==> config.mk <==
export PLATFORM = ihp-sg13g2
export DESIGN_NAME = ppi_multiport
export DESIGN_NICKNAME = d
export VERILOG_FILES = /design/src/rtl/ppi_pkg.sv /design/src/rtl/ppi_port_ch.sv /design/src/rtl/ppi_multiport.sv
export SDC_FILE = /design/constraint.sdc
export NUM_CORES = 1
export LEC_CHECK = 0
export ABC_CLOCK_PERIOD_IN_PS = 1100
export BUFFER_PORTS_ARGS = -buffer_cell sg13g2_buf_4
export CAP_MARGIN = 5
export CORE_MARGIN = 20
export CORE_UTILIZATION = 46
export CTS_CLUSTER_DIAMETER = 40
export DETAILED_ROUTE_END_ITERATION = 10
export HOLD_SLACK_MARGIN = 0.08
export PLACE_DENSITY_LB_ADDON = 0.12
export SLEW_MARGIN = 20
export SYNTH_ARGS = -nofsm -noshare
export SYNTH_HDL_FRONTEND = slang
export SYNTH_SLANG_ARGS = --single-unit
==> constraint.sdc <==
create_clock -name clk -period 1.1 [get_ports clk]
set_input_delay 0.055 -clock clk [delete_from_list [all_inputs] [get_ports clk]]
set_output_delay 0.055 -clock clk [all_outputs]
set_load 0.05 [all_outputs]
==> src/rtl/ppi_pkg.sv <==
// Shared types for the multiport PPI: port mode encoding and status-register
// bit positions.
package ppi_pkg;

  typedef enum logic [1:0] {
    PPI_IN      = 2'b00,
    PPI_OUT     = 2'b01,
    PPI_STB_IN  = 2'b10,
    PPI_STB_OUT = 2'b11
  } ppi_mode_e;

  localparam int ST_OVR  = 7;
  localparam int ST_BUF  = 6;
  localparam int ST_INTR = 4;
  localparam int ST_INTE = 3;

endpackage

==> src/rtl/ppi_port_ch.sv <==
// One PPI peripheral port: input/output latches, strobe handshakes and flags.
// Optional feature macro: PPI_INTR_EN (interrupt enable and request).
module ppi_port_ch
  import ppi_pkg::*;
#(
  parameter int PW = 8
) (
  input  logic          clk,
  input  logic          nReset,
  input  logic          wr_ctl_i,
  input  logic          wr_data_i,
  input  logic          rd_data_i,
  input  logic [2:0]    ctl_i,
  input  logic [PW-1:0] wdata_i,
  input  logic [PW-1:0] pin_i,
  input  logic          nstb_i,
  input  logic          nack_i,
  output logic [PW-1:0] pout_o,
  output logic          pen_o,
  output logic          ibf_o,
  output logic          nobf_o,
  output logic          intr_o,
  output logic [7:0]    status_o,
  output logic [PW-1:0] rdata_o
);

  ppi_mode_e     mode_q, mode_d;
  logic          inte_q, inte_d;
  logic [PW-1:0] pout_q, pout_d;
  logic [PW-1:0] lat_q, lat_d;
  logic          ibf_q, ibf_d, obf_q, obf_d, intr_q, intr_d, ovr_q, ovr_d;
  logic [2:0]    stb_q, ack_q;
  logic [PW-1:0] pin_s1_q, pin_s2_q;
  logic          stb_fall, stb_rise, ack_fall, ack_rise;

  // Strobe synchronizers idle high so reset release never looks like an edge.
  always_ff @(posedge clk or negedge nReset) begin
    if (!nReset) begin
      stb_q    <= 3'b111;
      ack_q    <= 3'b111;
      pin_s1_q <= '0;
      pin_s2_q <= '0;
    end else begin
      stb_q    <= {stb_q[1:0], nstb_i};
      ack_q    <= {ack_q[1:0], nack_i};
      pin_s1_q <= pin_i;
      pin_s2_q <= pin_s1_q;
    end
  end

  assign stb_fall = stb_q[2] & ~stb_q[1];
  assign stb_rise = ~stb_q[2] & stb_q[1];
  assign ack_fall = ack_q[2] & ~ack_q[1];
  assign ack_rise = ~ack_q[2] & ack_q[1];

  always_comb begin
    mode_d = mode_q;
    inte_d = inte_q;
    pout_d = pout_q;
    lat_d  = lat_q;
    ibf_d  = ibf_q;
    obf_d  = obf_q;
    intr_d = intr_q;
    ovr_d  = ovr_q;
    if (wr_ctl_i) begin
      mode_d = ppi_mode_e'(ctl_i[1:0]);
      inte_d = ctl_i[2];
      ibf_d  = 1'b0;
      obf_d  = 1'b0;
      intr_d = 1'b0;
      ovr_d  = 1'b0;
    end else begin
      case (mode_q)
        PPI_OUT: if (wr_data_i) pout_d = wdata_i;
        PPI_STB_IN: begin
          if (rd_data_i) begin
            ibf_d  = 1'b0;
            intr_d = 1'b0;
          end
          // A buffer being read out this cycle counts as empty: the new byte wins.
          if (stb_fall) begin
            if (ibf_q && !rd_data_i) ovr_d = 1'b1;
            else begin
              lat_d = pin_s2_q;
              ibf_d = 1'b1;
            end
          end
          if (stb_rise && ibf_q && inte_q) intr_d = 1'b1;
        end
        PPI_STB_OUT: begin
          if (ack_fall) obf_d = 1'b0;
          if (wr_data_i) begin
            pout_d = wdata_i;
            obf_d  = 1'b1;
            intr_d = 1'b0;
          end
          if (ack_rise && !obf_q && inte_q) intr_d = 1'b1;
        end
        default: ;
      endcase
    end
`ifndef PPI_INTR_EN
    inte_d = 1'b0;
    intr_d = 1'b0;
`endif
  end

  always_ff @(posedge clk or negedge nReset) begin
    if (!nReset) begin
      mode_q <= PPI_IN;
      inte_q <= 1'b0;
      pout_q <= '0;
      lat_q  <= '0;
      ibf_q  <= 1'b0;
      obf_q  <= 1'b0;
      intr_q <= 1'b0;
      ovr_q  <= 1'b0;
    end else begin
      mode_q <= mode_d;
      inte_q <= inte_d;
      pout_q <= pout_d;
      lat_q  <= lat_d;
      ibf_q  <= ibf_d;
      obf_q  <= obf_d;
      intr_q <= intr_d;
      ovr_q  <= ovr_d;
    end
  end

  always_comb begin
    status_o          = '0;
    status_o[ST_OVR]  = ovr_q;
    status_o[ST_BUF]  = ibf_q | obf_q;
    status_o[ST_INTR] = intr_q;
    status_o[ST_INTE] = inte_q;
    status_o[1:0]     = mode_q;
  end

  always_comb begin
    case (mode_q)
      PPI_IN:     rdata_o = pin_s2_q;
      PPI_STB_IN: rdata_o = lat_q;
      default:    rdata_o = pout_q;
    endcase
  end

  assign pout_o = pout_q;
  assign pen_o  = (mode_q == PPI_OUT) || (mode_q == PPI_STB_OUT);
  assign ibf_o  = ibf_q;
  assign nobf_o = ~obf_q;
  assign intr_o = intr_q;

endmodule

==> src/rtl/ppi_multiport.sv <==
// Multiport programmable peripheral interface: synchronous CPU bus decode and
// NPORTS ppi_port_ch channels. Optional feature macro: PPI_INTR_EN.
module ppi_multiport
  import ppi_pkg::*;
#(
  parameter  int NPORTS = 3,
  parameter  int PW     = 8,
  localparam int AW     = $clog2(NPORTS) + 1
) (
  input  logic               clk,
  input  logic               nReset,
  input  logic               nCS,
  input  logic               nRD,
  input  logic               nWR,
  input  logic [AW-1:0]      A,
  input  logic [7:0]         Din,
  output logic [7:0]         Dout,
  output logic               DEn,
  input  logic [NPORTS*PW-1:0] PIn,
  output logic [NPORTS*PW-1:0] POut,
  output logic [NPORTS-1:0]  PEn,
  input  logic [NPORTS-1:0]  nSTB,
  input  logic [NPORTS-1:0]  nACK,
  output logic [NPORTS-1:0]  IBF,
  output logic [NPORTS-1:0]  nOBF,
  output logic [NPORTS-1:0]  INTR
);

  localparam int NSLOT = 1 << (AW - 1);

  logic [1:0]    nwr_q, nrd_q;
  logic          ncs_q;
  logic          wr_stb, rd_done, is_ctl;
  logic [AW-2:0] idx;
  logic [7:0]    st_w [NSLOT];
  logic [7:0]    rd_w [NSLOT];

  always_ff @(posedge clk or negedge nReset) begin
    if (!nReset) begin
      nwr_q <= 2'b11;
      nrd_q <= 2'b11;
      ncs_q <= 1'b1;
    end else begin
      nwr_q <= {nwr_q[0], nWR};
      nrd_q <= {nrd_q[0], nRD};
      ncs_q <= nCS;
    end
  end

  assign wr_stb  = nwr_q[1] & ~nwr_q[0] & ~ncs_q;
  assign rd_done = ~nrd_q[1] & nrd_q[0] & ~ncs_q;
  assign is_ctl  = A[AW-1];
  assign idx     = A[AW-2:0];

  // Unpopulated address slots read back as zero and swallow writes.
  for (genvar i = 0; i < NSLOT; i++) begin : g_slot
    if (i < NPORTS) begin : g_ch
      logic          sel;
      logic [PW-1:0] rdata;
      assign sel = (idx == (AW-1)'(i));
      ppi_port_ch #(.PW(PW)) u_ch (
        .clk      (clk),
        .nReset   (nReset),
        .wr_ctl_i (wr_stb & sel & is_ctl),
        .wr_data_i(wr_stb & sel & ~is_ctl),
        .rd_data_i(rd_done & sel & ~is_ctl),
        .ctl_i    (Din[2:0]),
        .wdata_i  (Din[PW-1:0]),
        .pin_i    (PIn[i*PW +: PW]),
        .nstb_i   (nSTB[i]),
        .nack_i   (nACK[i]),
        .pout_o   (POut[i*PW +: PW]),
        .pen_o    (PEn[i]),
        .ibf_o    (IBF[i]),
        .nobf_o   (nOBF[i]),
        .intr_o   (INTR[i]),
        .status_o (st_w[i]),
        .rdata_o  (rdata)
      );
      assign rd_w[i] = 8'(rdata);
    end else begin : g_empty
      assign st_w[i] = 8'h00;
      assign rd_w[i] = 8'h00;
    end
  end

  assign DEn  = ~nCS & ~nRD;
  assign Dout = is_ctl ? st_w[idx] : rd_w[idx];

endmodule

==> ihp-sg13g2_excerpts/config.mk <==
# From ihp-sg13g2/config.mk (excerpt)
# The design's config.mk overrides what is set with ?=.
export DONT_USE_CELLS += \
sg13g2_lgcp_1 \
sg13g2_sighold \
sg13g2_slgcp_1 \
sg13g2_dfrbp_2
export IO_PLACER_V ?= Metal2
export IO_PLACER_H ?= Metal3
export CORE_MARGIN ?= 17.5
export PLACE_DENSITY ?= 0.65
export MIN_ROUTING_LAYER    ?= Metal2
export MAX_ROUTING_LAYER    ?= Metal5
==> ihp-sg13g2_excerpts/tech.lef <==
# From ihp-sg13g2/lef/sg13g2_tech.lef (excerpt)
LAYER Metal2
  TYPE ROUTING ;
  DIRECTION VERTICAL ;
  PITCH 0.48 ;
  WIDTH 0.20 ;
END Metal2
LAYER Metal3
  TYPE ROUTING ;
  DIRECTION HORIZONTAL ;
  PITCH 0.42 ;
  WIDTH 0.20 ;
END Metal3
LAYER Metal4
  TYPE ROUTING ;
  DIRECTION VERTICAL ;
  PITCH 0.48 ;
  WIDTH 0.20 ;
END Metal4
LAYER Metal5
  TYPE ROUTING ;
  DIRECTION HORIZONTAL ;
  PITCH 0.42 ;
  WIDTH 0.20 ;
END Metal5
# From ihp-sg13g2/lef/sg13g2_stdcell.lef (excerpt)
SITE CoreSite
  CLASS CORE ;
  SIZE 0.48 BY 3.78 ;
END CoreSite
==> ihp-sg13g2_excerpts/setRC.tcl <==
# From ihp-sg13g2/setRC.tcl (excerpt)
# Resistance in kohm and capacitance in pF, per um of wire. Final timing uses extracted values instead.
set_layer_rc -layer Metal2 -resistance 2.53519E-03 -capacitance 1.69121E-04
set_layer_rc -layer Metal3 -resistance 1.54329E-03 -capacitance 1.82832E-04
set_layer_rc -layer Metal4 -resistance 6.31424E-04 -capacitance 1.66454E-04
set_layer_rc -layer Metal5 -resistance 6.84051E-04 -capacitance 8.57431E-05
set_wire_rc -signal -resistance 2.07259E-03 -capacitance 1.73072E-04
set_wire_rc -clock -resistance 2.48603E-03 -capacitance 1.44812E-04
==> ihp-sg13g2_excerpts/cells.lib <==
/* Excerpt of the cell library that the flow read, with its values unchanged. It holds, for a
   selection of cell families, the type with the most total area after synthesis of the first run.
   Some cells of the worst setup path after layout of the first run are included. Some of that
   path's arcs have their delay table, with only the index points near the path's slews and loads.
   Of an arc's conditions, only those that set its delay on the path are kept. Other cells,
   attributes and tables are omitted. */
/* ihp-sg13g2/lib/sg13g2_stdcell_typ_1p20V_25C.lib */
library (sg13g2_stdcell_typ_1p20V_25C) {
  delay_model : table_lookup;
  capacitive_load_unit (1,pf);
  leakage_power_unit : "1pW";
  time_unit : "1ns";
  voltage_unit : "1V";
  nom_temperature : 25;
  nom_voltage : 1.2;
  operating_conditions (sg13g2_stdcell_typ_1p20V_25C) {
    process : 1;
    temperature : 25;
    voltage : 1.2;
  }
  lu_table_template (TIMING_DELAY_7x7ds1) {
    variable_1 : input_net_transition;
    variable_2 : total_output_net_capacitance;
  }
  cell (sg13g2_a21oi_1) {
    area : 9.072;
    cell_leakage_power : 114.477;
    pin (Y) {
      direction : "output";
      function : "!((A1*A2)+B1)";
    }
    pin (A1) {
      direction : "input";
      capacitance : 0.00301392;
    }
    pin (A2) {
      direction : "input";
      capacitance : 0.00304949;
    }
    pin (B1) {
      direction : "input";
      capacitance : 0.00287829;
    }
  }
  cell (sg13g2_a21oi_2) {
    area : 14.5152;
    pin (Y) {
      direction : "output";
      function : "!((A1*A2)+B1)";
      timing () {
        related_pin : "A2";
        timing_sense : negative_unate;
        timing_type : combinational;
        cell_fall (TIMING_DELAY_7x7ds1) {
          index_1 ("0.0186, 0.0966, 0.174");
          index_2 ("0.001, 0.0468, 0.078");
          values ( \
            "0.0407251, 0.137925, 0.202065", \
            "0.0687005, 0.175312, 0.239961", \
            "0.0866366, 0.20758, 0.274904" \
          );
        }
      }
    }
    pin (A1) {
      direction : "input";
      capacitance : 0.00581304;
    }
    pin (A2) {
      direction : "input";
      capacitance : 0.00608028;
    }
    pin (B1) {
      direction : "input";
      capacitance : 0.00564011;
    }
  }
  cell (sg13g2_a221oi_1) {
    area : 14.5152;
    pin (Y) {
      direction : "output";
      function : "!((A1*A2)+(B1*B2)+C1)";
      timing () {
        related_pin : "A2";
        timing_sense : negative_unate;
        timing_type : combinational;
        when : "(A1 * B1 * !B2 * !C1)";
        cell_rise (TIMING_DELAY_7x7ds1) {
          index_1 ("0.0186, 0.0966");
          index_2 ("0.001, 0.0234");
          values ( \
            "0.118621, 0.318279", \
            "0.148888, 0.349803" \
          );
        }
      }
    }
    pin (A1) {
      direction : "input";
      capacitance : 0.00296655;
    }
    pin (A2) {
      direction : "input";
      capacitance : 0.00300247;
    }
    pin (B1) {
      direction : "input";
      capacitance : 0.00292453;
    }
    pin (B2) {
      direction : "input";
      capacitance : 0.00302059;
    }
    pin (C1) {
      direction : "input";
      capacitance : 0.0028559;
    }
  }
  cell (sg13g2_buf_4) {
    area : 14.5152;
    pin (X) {
      direction : "output";
      function : "A";
      timing () {
        related_pin : "A";
        timing_sense : positive_unate;
        timing_type : combinational;
        cell_rise (TIMING_DELAY_7x7ds1) {
          index_1 ("0.174, 0.3294");
          index_2 ("0.001, 0.0936");
          values ( \
            "0.142069, 0.221334", \
            "0.186016, 0.270647" \
          );
        }
      }
    }
    pin (A) {
      direction : "input";
      capacitance : 0.00370215;
    }
  }
  cell (sg13g2_buf_8) {
    area : 23.5872;
    pin (X) {
      direction : "output";
      function : "A";
      timing () {
        related_pin : "A";
        timing_sense : positive_unate;
        timing_type : combinational;
        cell_fall (TIMING_DELAY_7x7ds1) {
          index_1 ("0.0186, 0.0966");
          index_2 ("0.001, 0.1872, 0.312");
          values ( \
            "0.0630408, 0.128584, 0.164302", \
            "0.100198, 0.166951, 0.202729" \
          );
        }
      }
    }
    pin (A) {
      direction : "input";
      capacitance : 0.00856578;
    }
  }
  cell (sg13g2_dfrbpq_1) {
    area : 48.9888;
    cell_leakage_power : 510.516;
    pin (Q) {
      direction : "output";
      function : "IQ";
    }
    pin (CLK) {
      direction : "input";
      capacitance : 0.00276968;
    }
    pin (D) {
      direction : "input";
      capacitance : 0.00141962;
    }
    pin (RESET_B) {
      direction : "input";
      capacitance : 0.00508666;
    }
    ff (IQ,IQN) {
      clear : "RESET_B'";
      clocked_on : "CLK";
      next_state : "D";
    }
  }
  cell (sg13g2_dfrbpq_2) {
    area : 50.8032;
    pin (Q) {
      direction : "output";
      function : "IQ";
      timing () {
        related_pin : "CLK";
        timing_sense : non_unate;
        timing_type : rising_edge;
        cell_fall (TIMING_DELAY_7x7ds1) {
          index_1 ("0.0186, 0.0966");
          index_2 ("0.001, 0.0468");
          values ( \
            "0.166796, 0.229169", \
            "0.204373, 0.266674" \
          );
        }
      }
    }
    pin (CLK) {
      direction : "input";
      capacitance : 0.00277906;
    }
    pin (D) {
      direction : "input";
      capacitance : 0.00142328;
    }
    pin (RESET_B) {
      direction : "input";
      capacitance : 0.00513072;
    }
    ff (IQ,IQN) {
      clear : "RESET_B'";
      clocked_on : "CLK";
      next_state : "D";
    }
  }
  cell (sg13g2_inv_1) {
    area : 5.4432;
    cell_leakage_power : 63.0032;
    pin (Y) {
      direction : "output";
      function : "!(A)";
    }
    pin (A) {
      direction : "input";
      capacitance : 0.00286745;
    }
  }
  cell (sg13g2_mux2_1) {
    area : 18.144;
    cell_leakage_power : 246.339;
    pin (X) {
      direction : "output";
      function : "(!S*A0)+(S*A1)";
      timing () {
        related_pin : "A1";
        timing_sense : positive_unate;
        timing_type : combinational;
        cell_rise (TIMING_DELAY_7x7ds1) {
          index_1 ("0.0186, 0.0966");
          index_2 ("0.001, 0.0234, 0.039");
          values ( \
            "0.0739772, 0.147182, 0.190821", \
            "0.10688, 0.181721, 0.225516" \
          );
        }
      }
      timing () {
        related_pin : "S";
        timing_sense : negative_unate;
        timing_type : combinational;
        when : "(A0 * !A1)";
        cell_rise (TIMING_DELAY_7x7ds1) {
          index_1 ("0.0186, 0.0966, 0.174");
          index_2 ("0.001, 0.0234");
          values ( \
            "0.115562, 0.184804", \
            "0.148863, 0.218209", \
            "0.169573, 0.238893" \
          );
        }
      }
    }
    pin (A0) {
      direction : "input";
      capacitance : 0.00278055;
    }
    pin (A1) {
      direction : "input";
      capacitance : 0.00288461;
    }
    pin (S) {
      direction : "input";
      capacitance : 0.00505031;
    }
  }
  cell (sg13g2_o21ai_1) {
    area : 9.072;
    cell_leakage_power : 126.64;
    pin (Y) {
      direction : "output";
      function : "!((A1+A2)*B1)";
    }
    pin (A1) {
      direction : "input";
      capacitance : 0.00337155;
    }
    pin (A2) {
      direction : "input";
      capacitance : 0.0033406;
    }
    pin (B1) {
      direction : "input";
      capacitance : 0.00320963;
    }
  }
}
== The excerpt's cells in the synthesized netlist of the first run ==
{| class="wikitable"
|+ Cells by type
! library cell !! number !! total area (um^2)
|-
| dfrbpq_1 || 134 || 6,564.5
|-
| mux2_1 || 68 || 1,233.8
|-
| a21oi_1 || 33 || 299.4
|-
| o21ai_1 || 33 || 299.4
|-
| inv_1 || 36 || 196.0
|-
| buf_8 || 4 || 94.3
|-
| a221oi_1 || 4 || 58.1
|-
| buf_4 || 3 || 43.5
|-
| other types (23) || 120 || 1,072.0
|-
| all cells || 435 || 9,861.0
|}

== Cell delays on the worst setup path of the routed design of the first run ==
Extracted parasitics: loads include the wires, and delays are computed at the effective capacitance, not at the whole load.

* Path type: reg-to-output
* Clock arrival at the launching flip-flop: 0.3629 ns

{| class="wikitable"
|+ Arcs
! library cell !! arc !! edges !! input wire delay (ns) !! input slew (ns) !! fanout !! output load (pF) !! arc delay (ns) !! arrival at the output (ns)
|-
| dfrbpq_2 || CLK -> Q || rise -> fall || 0.0000 || 0.0269 || 3 || 0.0220 || 0.1993 || 0.5622
|-
| buf_8 || A -> X || fall -> fall || 0.0002 || 0.0462 || 6 || 0.0346 || 0.0879 || 0.6502
|-
| mux2_1 || S -> X || fall -> rise || 0.0008 || 0.0285 || 1 || 0.0088 || 0.1437 || 0.7947
|-
| mux2_1 || A1 -> X || rise -> rise || 0.0001 || 0.0519 || 1 || 0.0064 || 0.1059 || 0.9008
|-
| a21oi_2 || A2 -> Y || rise -> fall || 0.0000 || 0.0441 || 1 || 0.0058 || 0.0603 || 0.9611
|-
| a221oi_1 || A2 -> Y || fall -> rise || 0.0001 || 0.0509 || 1 || 0.0098 || 0.2094 || 1.1706
|-
| buf_4 || A -> X || rise -> rise || 0.0001 || 0.1849 || 1 || 0.0554 || 0.1913 || 1.3621
|}

* Arrival time: 1.3629 ns
* Data required time: 1.0450 ns
* Slack: -0.3179 ns

==> summary.md, run 1 <==
| Metric | Value |
|---|---|
| Status | finished with violations |
| Violated checks | max-fanout violations, negative setup slack |
| Multi-input gate area | 0.002832 mm2 |
| Die area | approximately 0.035 mm2 |
| WHS | around 0.09 ns |
| Rows | 38 |
| Final hold vios | 0 |
| Setup-failing EPs final | 16 |
| Crit path max-delay family | buffers and inverters |
| Hold Path End | g_slot[0].g_ch.u_ch.obf_q |
| Post-Syn Instances | around 440 |
| IO Port Bufs | slightly below 90 |
| DRT iter0 DRCs | 166 |
| DRC violations left | 0 |
| Fin Setup TNS | -2.578 ns |
| Critical-path top delay cell | a221oi_1 |
| Max FO, Critical Path | 6 |
| Clk pin slew, worst setup/hold paths | 0.03 ns |
| Initial antenna violation count | 0 |
| GR Overflow Total | 0 |
| Synth Register Bits | around 130 |
| Well Taps | 0 |
| Fin crit share | 128.9% |
| Die height | approximately 190 um |
| Top Ports | 91 |
| Post-placement cell count | between 500 and 600 |
| Wire length per cell | 28.09 um |
| R2r endpoint | g_slot[1].g_ch.u_ch.lat_q[5] |
| Power per cell area | between 1000 and 1500 mW/mm2 |
| H-tree levels | 5 |
| DRT antenna net count | 0 |
| DP HPWL | 14220 um |
| Launch point of the worst reg-to-reg path | g_slot[1].g_ch.u_ch.mode_q[1] |
| LEAKAGE | 566.9 nW |
| Syn avg cell area | 22.67 um2 |
| FF+latch area | about 0.0066 mm2 |
| Top cell type's share of synthesized area | 66.57% |
| Die X | around 190 um |
| Cts bufs inserted | a little under 50 |
| Area Growth Syn to Fin | 43.99% |
| Worst Path Required | 1.04 ns |
| Fmax | slightly above 700 MHz |
| Max_cap viols | 0 |
| CTS tree | done |
| Crit path buffers/inverters | 2 |
| Sequential share of the synthesized area | 66.57% |
| Post-synth top area cell | dfrbpq_1 |
| YS warnings | 1 |
| Largest net degree at the start of global routing | 17 |
| Maximum VDD drop | between 20 and 30 mV |
| Synth Cell Area | 0.009861 mm2 |
| WL final | between 15000 and 20000 um |
| Pins over their fanout limit | 1 |
| Non-filler cells, final | between 600 and 700 |
| DR pass1 iterations | 4 |
| Via count | a little under 4000 |
| Tmin final | about 1.4 ns |
| CTS Root Cell | buf_8 |
| Crit path cell chain | buf_8 -> mux2_1 -> mux2_1 -> a21oi_2 -> a221oi_1 -> buf_4 |
| Worst reg2reg path depth | 9 |
| Top cells by area, synth | dfrbpq_1, mux2_1, a21oi_1 |
| CP startpoint kind | flop |
| Core area | between 0.02 and 0.025 mm2 |
| Slew @ Worst Pin | between 0.2 and 0.25 ns |
| Rel. slew slack | between 90% and 100% |
| CTS sink count | 134 |
| Gr usage total | 7.582% |
| RD Place Congestion | ~0.51 |
| Worst Hold Class | input pin to flop |
| Worst Path Arrival | roughly 1.4 ns |
| RSZ-0062 raised after global routing | true |
| Final setup margin | -0.3179 ns |
| Min-delay src | A[1] |
| CTS Buffer Depth | 3 |
| Share of cells above drive strength 1 | between 20% and 30% |
| First-pass GRT wire length | roughly 30000 um |
| Vias per cell | roughly 5.7 |
| Crit path kind | flop to primary output |
| Slew Limit Fails | 0 |
| CP max stage delay | 0.21 ns |
| Hold path cells | 5 |
| Vias in the first global route | 4217 |
| Clk Latency, worst-skew pair | 0.37 ns |
| Crit-path most repeated cell | mux2_1 |
| Filler cells | between 900 and 1000 |
| Crit path capture type | primary output |
| Net count, final | 729 |
| Initial core utilization | between 40% and 50% |
| Clk_skew | ~0.019 ns |
| Number of library cell types mapped by synthesis | 31 |
| Diode count | 0 |
| R2R Setup Slk | -0.06 ns |
Yosys cell counts:
cell type	number
nor3_2	1
nand4_1	4
mux2_1	68
nor4_2	1
inv_1	36
nand3b_1	3
dfrbpq_1	134
buf_8	4
a221oi_1	4
and3_1	2
buf_4	3
tielo	1
nor2_1	8
buf_2	4
or4_1	1
nand2b_1	5
and4_1	1
nor4_1	6
and2_1	8
nor2_2	1
a21o_1	1
or3_1	1
a22oi_1	8
nor2b_1	5
buf_1	24
nand3_1	6
nand2_1	26
a21oi_1	33
nor3_1	2
or2_1	1
o21ai_1	33
layout make-up:
class | count | area share (%)
Clock buffer | 51 | 10.70
Clock inverter | 6 | 0.2300
Inverter | 36 | 1.406
Multi-Input combinational cell | 229 | 19.95
Sequential cell | 134 | 46.35
Tie cell | 3 | 0.1533
Timing Repair Buffer | 230 | 21.22
state kept, by name, indices dropped and copies added (netlist names):
register                   cells
g_slot.g_ch.u_ch.mode_q        6
g_slot.g_ch.u_ch.lat_q        24
nwr_q                          2
g_slot.g_ch.u_ch.ovr_q         3
g_slot.g_ch.u_ch.ibf_o         3
g_slot.g_ch.u_ch.obf_q         3
ncs_q                          1
nrd_q                          2
g_slot.g_ch.u_ch.pin_s1_q     24
g_slot.g_ch.u_ch.stb_q         9
g_slot.g_ch.u_ch.ack_q         9
g_slot.g_ch.u_ch.pin_s2_q     24
g_slot.g_ch.u_ch.pout_o       24
worst min-delay path, cell delays in order:
cell     delay, ns
buf_4         0.07
buf_1         0.11
nor3_1        0.07
a22oi_1       0.07
nor2_1        0.04
routing by layer:
layer	track usage, %	vias to the layer above	routed length (um)	part of all wire, %
Metal5	0	-	0	0
Metal4	0	0	352	1.8
Metal3	12.24	55	8555	44
Metal2	18.80	1776	10440	54
Metal1	-	2104	-	-
logic make-up after synthesis:
kind of cell,synth area share [%]
buffers and inverters,5.520
other,0.07360
AOI/OAI and AO/OA,7.670
and+or+nand+nor,7.654
muxes,12.51
DFF,66.57
per-stage QoR:
stage | worst slack (ns) | power [mW] | util [%] | instance area (um2)
2_1_floorplan | -0.03034 | 9.315 | - | 9934
3_3_place_gp | -0.0002328 | 10.18 | 55.38 | 11610
3_5_place_dp | -0.02630 | 10.21 | 55.38 | 11610
4_1_cts | -0.3404 | 16.48 | 66.79 | 14000
5_1_grt | -0.3799 | 17.00 | 67.75 | 14200
6_report | -0.3179 | 16.43 | 67.75 | 14200
cells in the final DEF, fill, tap and decap left out, types with 24 or more instances in the layout:
| master | netlist | final |
|---|---|---|
| dfrbpq_1 | 134 | 125 |
| buf_4 | 3 | 89 |
| mux2_1 | 68 | 68 |
| buf_1 | 24 | 62 |
| buf_8 | 4 | 49 |
| dlygate4sd3_1 | 0 | 44 |
| inv_1 | 36 | 40 |
| o21ai_1 | 33 | 33 |
| a21oi_1 | 33 | 29 |
| nand2_1 | 26 | 24 |
where the power goes:
part | internal [mW] | switching [mW] | total, mW
clock network | 4.34 | 1.73 | 6.07
registers | 7.56 | 0.329 | 7.89
logic | 1.22 | 1.25 | 2.47
total | 13.1 | 3.31 | 16.4
repair_timing:
action / 4_1_cts / 5_1_grt
gates resized for setup: 13 / 30
endpoints found under the hold margin: 75 / 0
setup buffers: 5 / 5
endpoints found under the setup margin: 24 / 57
hold buffers: 44 / 0
pin swaps: 9 / 14
cloned: 0 / 0
how the worst max path moves through the flow:
stage / from / to / slack (ns) / cells after the start
floorplan: g_slot[1].g_ch.u_ch.mode_q[1] / Dout[5] / -0.03 / 6
global placement: nwr_q[0] / g_slot[2].g_ch.u_ch.pout_o[3] / -0.0002 / 7
finish: g_slot[1].g_ch.u_ch.mode_q[1] / Dout[3] / -0.32 / 6
CTS: g_slot[1].g_ch.u_ch.mode_q[1] / Dout[2] / -0.34 / 6
detailed placement: nwr_q[0] / g_slot[2].g_ch.u_ch.pout_o[4] / -0.03 / 7
global route: g_slot[1].g_ch.u_ch.mode_q[1] / Dout[3] / -0.38 / 6
(Power assumes the default switching activity.)
==> run 2: changes to the inputs <==
--- a/config.mk
+++ b/config.mk
@@ -5,9 +5,11 @@
 export SDC_FILE = /design/constraint.sdc
 export NUM_CORES = 1
 export LEC_CHECK = 0
+export ABC_AREA = 1
 export ABC_CLOCK_PERIOD_IN_PS = 1100
 export BUFFER_PORTS_ARGS = -buffer_cell sg13g2_buf_4
 export CAP_MARGIN = 5
+export CORE_ASPECT_RATIO = 0.9
 export CORE_MARGIN = 20
 export CORE_UTILIZATION = 46
 export CTS_CLUSTER_DIAMETER = 40
==> summary.md, run 2 <==
| Metric | Value |
|---|---|
| Max_cap viols | 0 (unchanged) |
| CTS sink count | 134 (unchanged) |
| Fmax | 780.8 MHz (+11%) |
| Largest net degree at the start of global routing | 17 (unchanged) |
| WL final | 20970 um (+8.4%) |
| Synth Cell Area | 0.009986 mm2 (+1.3%) |
| IO Port Bufs | 87 (unchanged) |
| Clk Latency, worst-skew pair | 0.37 ns (about the same) |
| Slew @ Worst Pin | 0.2362 ns (+0.009807 ns) |
| Sequential share of the synthesized area | 65.73% (-0.84 points) |
| Gr usage total | 8.321% (+0.74 points) |
| Power per cell area | 1006 mW/mm2 (-13%) |
| Slew Limit Fails | 0 (unchanged) |
| Fin crit share | 116.4% (-12 points) |
| R2r endpoint | g_slot[2].g_ch.u_ch.pout_o[6] |
| Final Power | 14.40 mW (-12%) |
| RSZ-0062 raised after global routing | true |
| Syn avg cell area | 17.83 um2 (-21%) |
| Top cell type's share of synthesized area | 65.73% (-0.84 points) |
| CP startpoint kind | flop |
| Max FO, Critical Path | 5 (-1) |
| Filler cells | 982 (+7.0%) |
| Share of cells above drive strength 1 | 27.29% (-2.0 points) |
| Critical-path top delay cell | dfrbpq_2 |
| CTS tree | done |
| Dominant cell by count in the synthesized netlist | nand2_1 |
| Crit path capture type | primary output |
| Non-filler cells, final | 817 (+19%) |
| Commonest cells after routing, fill and taps aside | nand2_1, dfrbpq_1, buf_4 |
| DR pass1 iterations | 4 (unchanged) |
| DRT iter0 DRCs | 281 (+69%) |
| Min-delay src | A[2] |
| Net count, final | 859 (+18%) |
| Crit path max-delay family | simple AND/OR/NAND/NOR gates |
| Worst Hold Class | input pin to flop |
| Worst Path Arrival | 1.23 ns (-0.13 ns) |
| WHS | 0.09425 ns (+0.002889 ns) |
| Number of library cell types mapped by synthesis | 21 (-32%) |
| Synth Register Bits | 134 (unchanged) |
| Critical path endpoint | Dout[5] |
| Rows | 36 (-5.3%) |
| Setup-failing EPs final | 8 (-8) |
| Most common library cells after synthesis | nand2_1, dfrbpq_1, nand3_1, inv_1, o21ai_1 |
| RD Place Congestion | 0.5479 (+7.4%) |
| Die height | 179.8 um (-3.6%) |
| Initial antenna violation count | 0 (unchanged) |
| Initial core utilization | 47.33% (+0.29 points) |
| Die area | 0.03511 mm2 (+1.0%) |
| Rel. slew slack | 90.58% (-0.39 points) |
| Fin Setup TNS | -1.307 ns (+1.271 ns) |
| Launch point of the worst reg-to-reg path | ncs_q |
| Via count | 4497 (+14%) |
| H-tree levels | 5 (unchanged) |
| Die X | 195.3 um (+4.8%) |
| YS warnings | 1 (unchanged) |
| GR Overflow Total | 0 (unchanged) |
| Crit path kind | flop to primary output |
| Clk_skew | 0.004879 ns (-0.01459 ns) |
| Final setup margin | -0.1808 ns (+0.1371 ns) |
| Clk pin slew, worst setup/hold paths | 0.02 ns (about the same) |
| Area Growth Syn to Fin | 43.39% |
| CP startpoint | g_slot[0].g_ch.u_ch.mode_q[0] |
| Crit path cell chain | nor2_2 -> buf_2 -> nand2_1 -> nand3_1 -> nand2_1 -> nand3_1 -> buf_8 |
| Worst reg2reg path depth | 7 (-2) |
| Top cells by area, synth | dfrbpq_1, nand2_1, nand3_1 |
| Status | finished with violations |
| Vias per cell | 5.504 (-3.6%) |
| DP HPWL | 15520 um (+9.1%) |
| Post-placement cell count | 701 (+21%) |
| R2R Setup Slk | 0.04 ns (+0.10 ns) |
| CTS Root Cell | buf_8 |
| Post-Syn Instances | 560 (+29%) |
| Core area | 0.02110 mm2 (+0.66%) |
| Pins over their fanout limit | 1 (unchanged) |
| Violated checks | max-fanout violations, negative setup slack |
| CTS Buffer Depth | 3 (unchanged) |
| Crit path buffers/inverters | 2 (unchanged) |
| Well Taps | 0 (unchanged) |
| Top FF cell, synth | dfrbpq_1 |
| LEAKAGE | 554.3 nW (-2.2%) |
| DRT antenna net count | 0 (unchanged) |
| Cts bufs inserted | 49 (unchanged) |
| Diode count | 0 (unchanged) |
| Vias in the first global route | 4822 (+14%) |
| DRC violations left | 0 (unchanged) |
| Maximum VDD drop | 20.18 mV (-20%) |
| Final hold vios | 0 (unchanged) |
| CP max stage delay | 0.21 ns (about the same) |
| Worst Path Required | 1.04 ns (about the same) |
| Commonest non-fill, non-tap cell in the layout | nand2_1 |
| Post-synth top area cell | dfrbpq_1 |
| Wire length per cell | 25.67 um (-8.6%) |
| Worst path depth | 7 (+1) |
| Tmin final | 1.281 ns (-0.1371 ns) |
| First-pass GRT wire length | 32460 um (+11%) |
| Top Ports | 91 (unchanged) |
==> run 2: changes by cell type after synthesis, sizes merged, moves of 8 or more <==
cell,change
and2,-8
nand2,+179
a21oi,-21
nand3,+67
buf,-10
mux2,-68
==> run 2: worst min-delay path, cell delays in order <==
cell	delay, ns
buf_4	0.09
nor3_2	0.06
nand2_2	0.05
nand3_1	0.07
a21oi_1	0.07
==> run 2: area by class of cell <==
cell class / count / area [um2] / area share (%)
inverter: 41 / 254.0 / 1.774
clock inverter: 6 / 32.66 / 0.2281
sequential: 134 / 6579 / 45.95
multi-input combinational: 359 / 3021 / 21.10
tie: 3 / 21.77 / 0.1521
clock buffer: 49 / 1504 / 10.50
timing repair buffer: 225 / 2907 / 20.30
==> run 2: metrics by stage <==
step           area, um2  worst slack (ns)  util [%]
5_1_grt            14320           -0.3036     67.87
3_5_place_dp       11660           0.01233     55.25
6_report           14320           -0.1808     67.87
2_1_floorplan      10000           0.06442         -
4_1_cts            14160           -0.2023     67.11
3_3_place_gp       11660           0.04541     55.25
==> run 2: logic make-up after synthesis <==
kind of cell	after synthesis	share of synthesized area, %
compound gates	51	4.686
buf+inv	66	4.560
simple gates	308	24.95
flops	134	65.73
other cells	1	0.07268
==> run 2: repair_timing <==
action | in CTS | in global routing
resized for setup | 38 | 26
setup buffers | 5 | 9
pin swaps | 11 | 16
gates cloned | 0 | 0
endpoints found under the hold margin | 87 | 0
hold buffers | 48 | 0
endpoints found under the setup margin | 9 | 49
==> run 2: how the worst min path moves through the flow <==
stage                                 endpoint  slack, ns  depth (start not counted)
3_3_place_gp   g_slot[0].g_ch.u_ch.pin_s1_q[3]       0.15                          1
3_5_place_dp   g_slot[1].g_ch.u_ch.pin_s1_q[5]       0.15                          1
6_report             g_slot[2].g_ch.u_ch.ovr_q       0.09                          5
5_1_grt          g_slot[0].g_ch.u_ch.pout_o[7]       0.09                          5
4_1_cts          g_slot[0].g_ch.u_ch.pout_o[7]       0.08                          5
2_1_floorplan  g_slot[0].g_ch.u_ch.pin_s1_q[0]       0.09                          0
==> run 2: routing by layer <==
metal   up-vias  routed length (um)  track usage (%)
Metal5        -                   0                0
Metal4        0                 494                0
Metal3       95                9355            13.37
Metal2     1990               11120            20.89
Metal1     2412                   -                -
==> run 2: where the power goes <==
| part | internal (mW) | total (mW) | switching, mW |
|---|---|---|---|
| combinational | 0.584 | 1.33 | 0.750 |
| sequential | 6.88 | 7.02 | 0.137 |
| clock | 4.32 | 6.05 | 1.73 |
| total | 11.8 | 14.4 | 2.61 |
==> run 3: changes to the inputs <==
--- a/config.mk
+++ b/config.mk
@@ -6,7 +6,7 @@
 export NUM_CORES = 1
 export LEC_CHECK = 0
 export ABC_AREA = 1
-export ABC_CLOCK_PERIOD_IN_PS = 1100
+export ABC_CLOCK_PERIOD_IN_PS = 1500
 export BUFFER_PORTS_ARGS = -buffer_cell sg13g2_buf_4
 export CAP_MARGIN = 5
 export CORE_ASPECT_RATIO = 0.9
==> constraint.sdc (replaced) <==
create_clock -name clk -period 1.5 [get_ports clk]
set_input_delay 0.075 -clock clk [delete_from_list [all_inputs] [get_ports clk]]
set_output_delay 0.075 -clock clk [all_outputs]
set_load 0.05 [all_outputs]
==> summary.md, run 3 (same netlist as run 2, synthesis figures left out) <==
| Metric | Value |
|---|---|
| Gr usage total | 8.355% (+0.034 points) |
| LEAKAGE | 576.2 nW (+4.0%) |
| Die height | 179.8 um (unchanged) |
| Well Taps | 0 (unchanged) |
| Fmax | approximately 690 MHz |
| Final hold vios | 0 (unchanged) |
| Vias in the first global route | 4730 (-1.9%) |
| Net count, final | 830 (-3.4%) |
| CTS sink count | 134 (unchanged) |
| Launch point of the worst reg-to-reg path | ncs_q |
| Top Ports | 91 (unchanged) |
| Worst Path Arrival | 1.37 ns (+0.14 ns) |
| CTS Buffer Depth | 3 (unchanged) |
| Area Growth Syn to Fin | 38.83% |
| Share of cells above drive strength 1 | 22.46% (-4.8 points) |
| Max FO, Critical Path | 8 (+3) |
| Min-delay src | PIn[14] |
| DRT iter0 DRCs | 269 (-4.3%) |
| First-pass GRT wire length | 32440 um (about the same) |
| Status | finished with violations |
| Wire length per cell | 26.72 um (+4.1%) |
| Core area | 0.02110 mm2 (unchanged) |
| CTS Root Cell | buf_8 |
| Non-filler cells, final | 788 (-3.5%) |
| DRC violations left | 0 (unchanged) |
| Die X | 195.3 um (unchanged) |
| Vias per cell | 5.612 (+2.0%) |
| Worst Hold Class | input pin to flop |
| Final Power | 10.49 mW (-27%) |
| Metal4 usage | 0% (unchanged) |
| Maximum VDD drop | 51.12 mV (+150%) |
| Power per cell area | 756.6 mW/mm2 (-25%) |
| DP HPWL | 15820 um (+1.9%) |
| RD Place Congestion | 0.5652 (+3.2%) |
| Most used routing layer | Metal2 |
| Clk Latency, worst-skew pair | 0.37 ns (about the same) |
| Largest net degree at the start of global routing | 17 (unchanged) |
| Violated checks | max-fanout violations |
| Rel. slew slack | 88.60% (-2.0 points) |
| Slew @ Worst Pin | 0.2857 ns (+0.04957 ns) |
| Fin crit share | about 96% |
| Slew Limit Fails | 0 (unchanged) |
| Max_cap viols | 0 (unchanged) |
| CP startpoint kind | input pin |
| Pins over their fanout limit | 1 (unchanged) |
| Tmin final | ~1.4 ns |
| GR Overflow Total | 0 (unchanged) |
| Diode count | 0 (unchanged) |
| Initial antenna violation count | 0 (unchanged) |
| Cts bufs inserted | 49 (unchanged) |
| WL final | 21050 um (+0.41%) |
| Die area | 0.03511 mm2 (unchanged) |
| Metal2 GRT Util | 20.32% (-0.57 points) |
| Post-placement cell count | 678 (-3.3%) |
| CP startpoint | A[1] |
| Via count | 4422 (-1.7%) |
| Metal3 Resource Use GR | 13.90% (+0.53 points) |
| DR pass1 iterations | 5 (+1) |
| Worst Path Required | 1.42 ns (+0.38 ns) |
| Crit path capture type | primary output |
| Clk pin slew, worst setup/hold paths | 0.02 ns (about the same) |
| Initial core utilization | 47.33% (unchanged) |
| Clk_skew | 0.01050 ns (+0.005623 ns) |
| Setup-failing EPs final | 0 (-8) |
| Commonest non-fill, non-tap cell in the layout | nand2_1 |
| Crit path kind | input pin to primary output |
| DRT antenna net count | 0 (unchanged) |
| CTS tree | done |
| IO Port Bufs | 87 (unchanged) |
| H-tree levels | 5 (unchanged) |
| Commonest cells after routing, fill and taps aside | nand2_1, dfrbpq_1, buf_4 |
| Rows | 36 (unchanged) |
-- run 3: metrics by stage --
stage / hold WS [ns] / setup WS (ns) / util, % / setup TNS (ns) / cell area (um2)
2_1_floorplan: 0.1072 / 0.4444 / - / 0 / 10000
3_3_place_gp: 0.1668 / 0.3221 / 54.22 / 0 / 11440
3_5_place_dp: 0.1670 / 0.2936 / 54.22 / 0 / 11440
4_1_cts: 0.1505 / 0.01447 / 65.20 / 0 / 13760
5_1_grt: 0.1442 / -0.01178 / 65.71 / -0.01178 / 13860
6_report: 0.1767 / 0.05781 / 65.71 / 0 / 13860
-- run 3: repair_timing --
item	in CTS	in global routing
hold endpoints to repair	71	0
setup endpoints to repair	5	12
resized for setup	4	15
pin swaps	0	4
cloned	0	0
hold buffers	47	0
setup buffers	0	8
-- run 3: worst paths after layout --
kind                                                   end  slack, ns  cells past startpoint
max                                                Dout[1]       0.06                      9
min                        g_slot[1].g_ch.u_ch.pin_s1_q[6]       0.18                      2
max reg2reg                  g_slot[2].g_ch.u_ch.pout_o[2]       0.06                      7
min reg2reg                g_slot[2].g_ch.u_ch.pin_s2_q[1]       0.19                      0
max in group asynchronous     g_slot[1].g_ch.u_ch.lat_q[0]       0.66                      4
min in group asynchronous     g_slot[0].g_ch.u_ch.lat_q[6]       0.30                      2
-- run 3: cell type report --
| type | count | area (um2) |
|---|---|---|
| timing repair buffer | 196 | 2513 |
| clock buffer | 49 | 1504 |
| sequential | 134 | 6568 |
| multi-input combinational | 359 | 2981 |
| inverter | 41 | 243.1 |
| clock inverter | 6 | 32.66 |
| tie | 3 | 21.77 |
| fill | 1000 | 7234 |
-- run 3: critical path, stage by stage --
cell	delay, ns
dlygate4sd3_1	0.37
buf_4	0.13
inv_4	0.03
nor2_2	0.07
buf_1	0.20
a22oi_1	0.13
nand2_1	0.07
nor2b_1	0.16
buf_8	0.12
-- run 3: report_power, final --
part | internal, mW | switching, mW | total (mW)
clock | 3.17 | 1.28 | 4.45
sequential | 5.04 | 0.108 | 5.15
combinational | 0.366 | 0.524 | 0.890
-- run 3: metal layers --
layer,wire (um),share of wire [%]
Metal5,69,0.33
Metal4,436,2.1
Metal3,9733,46
Metal2,10820,51
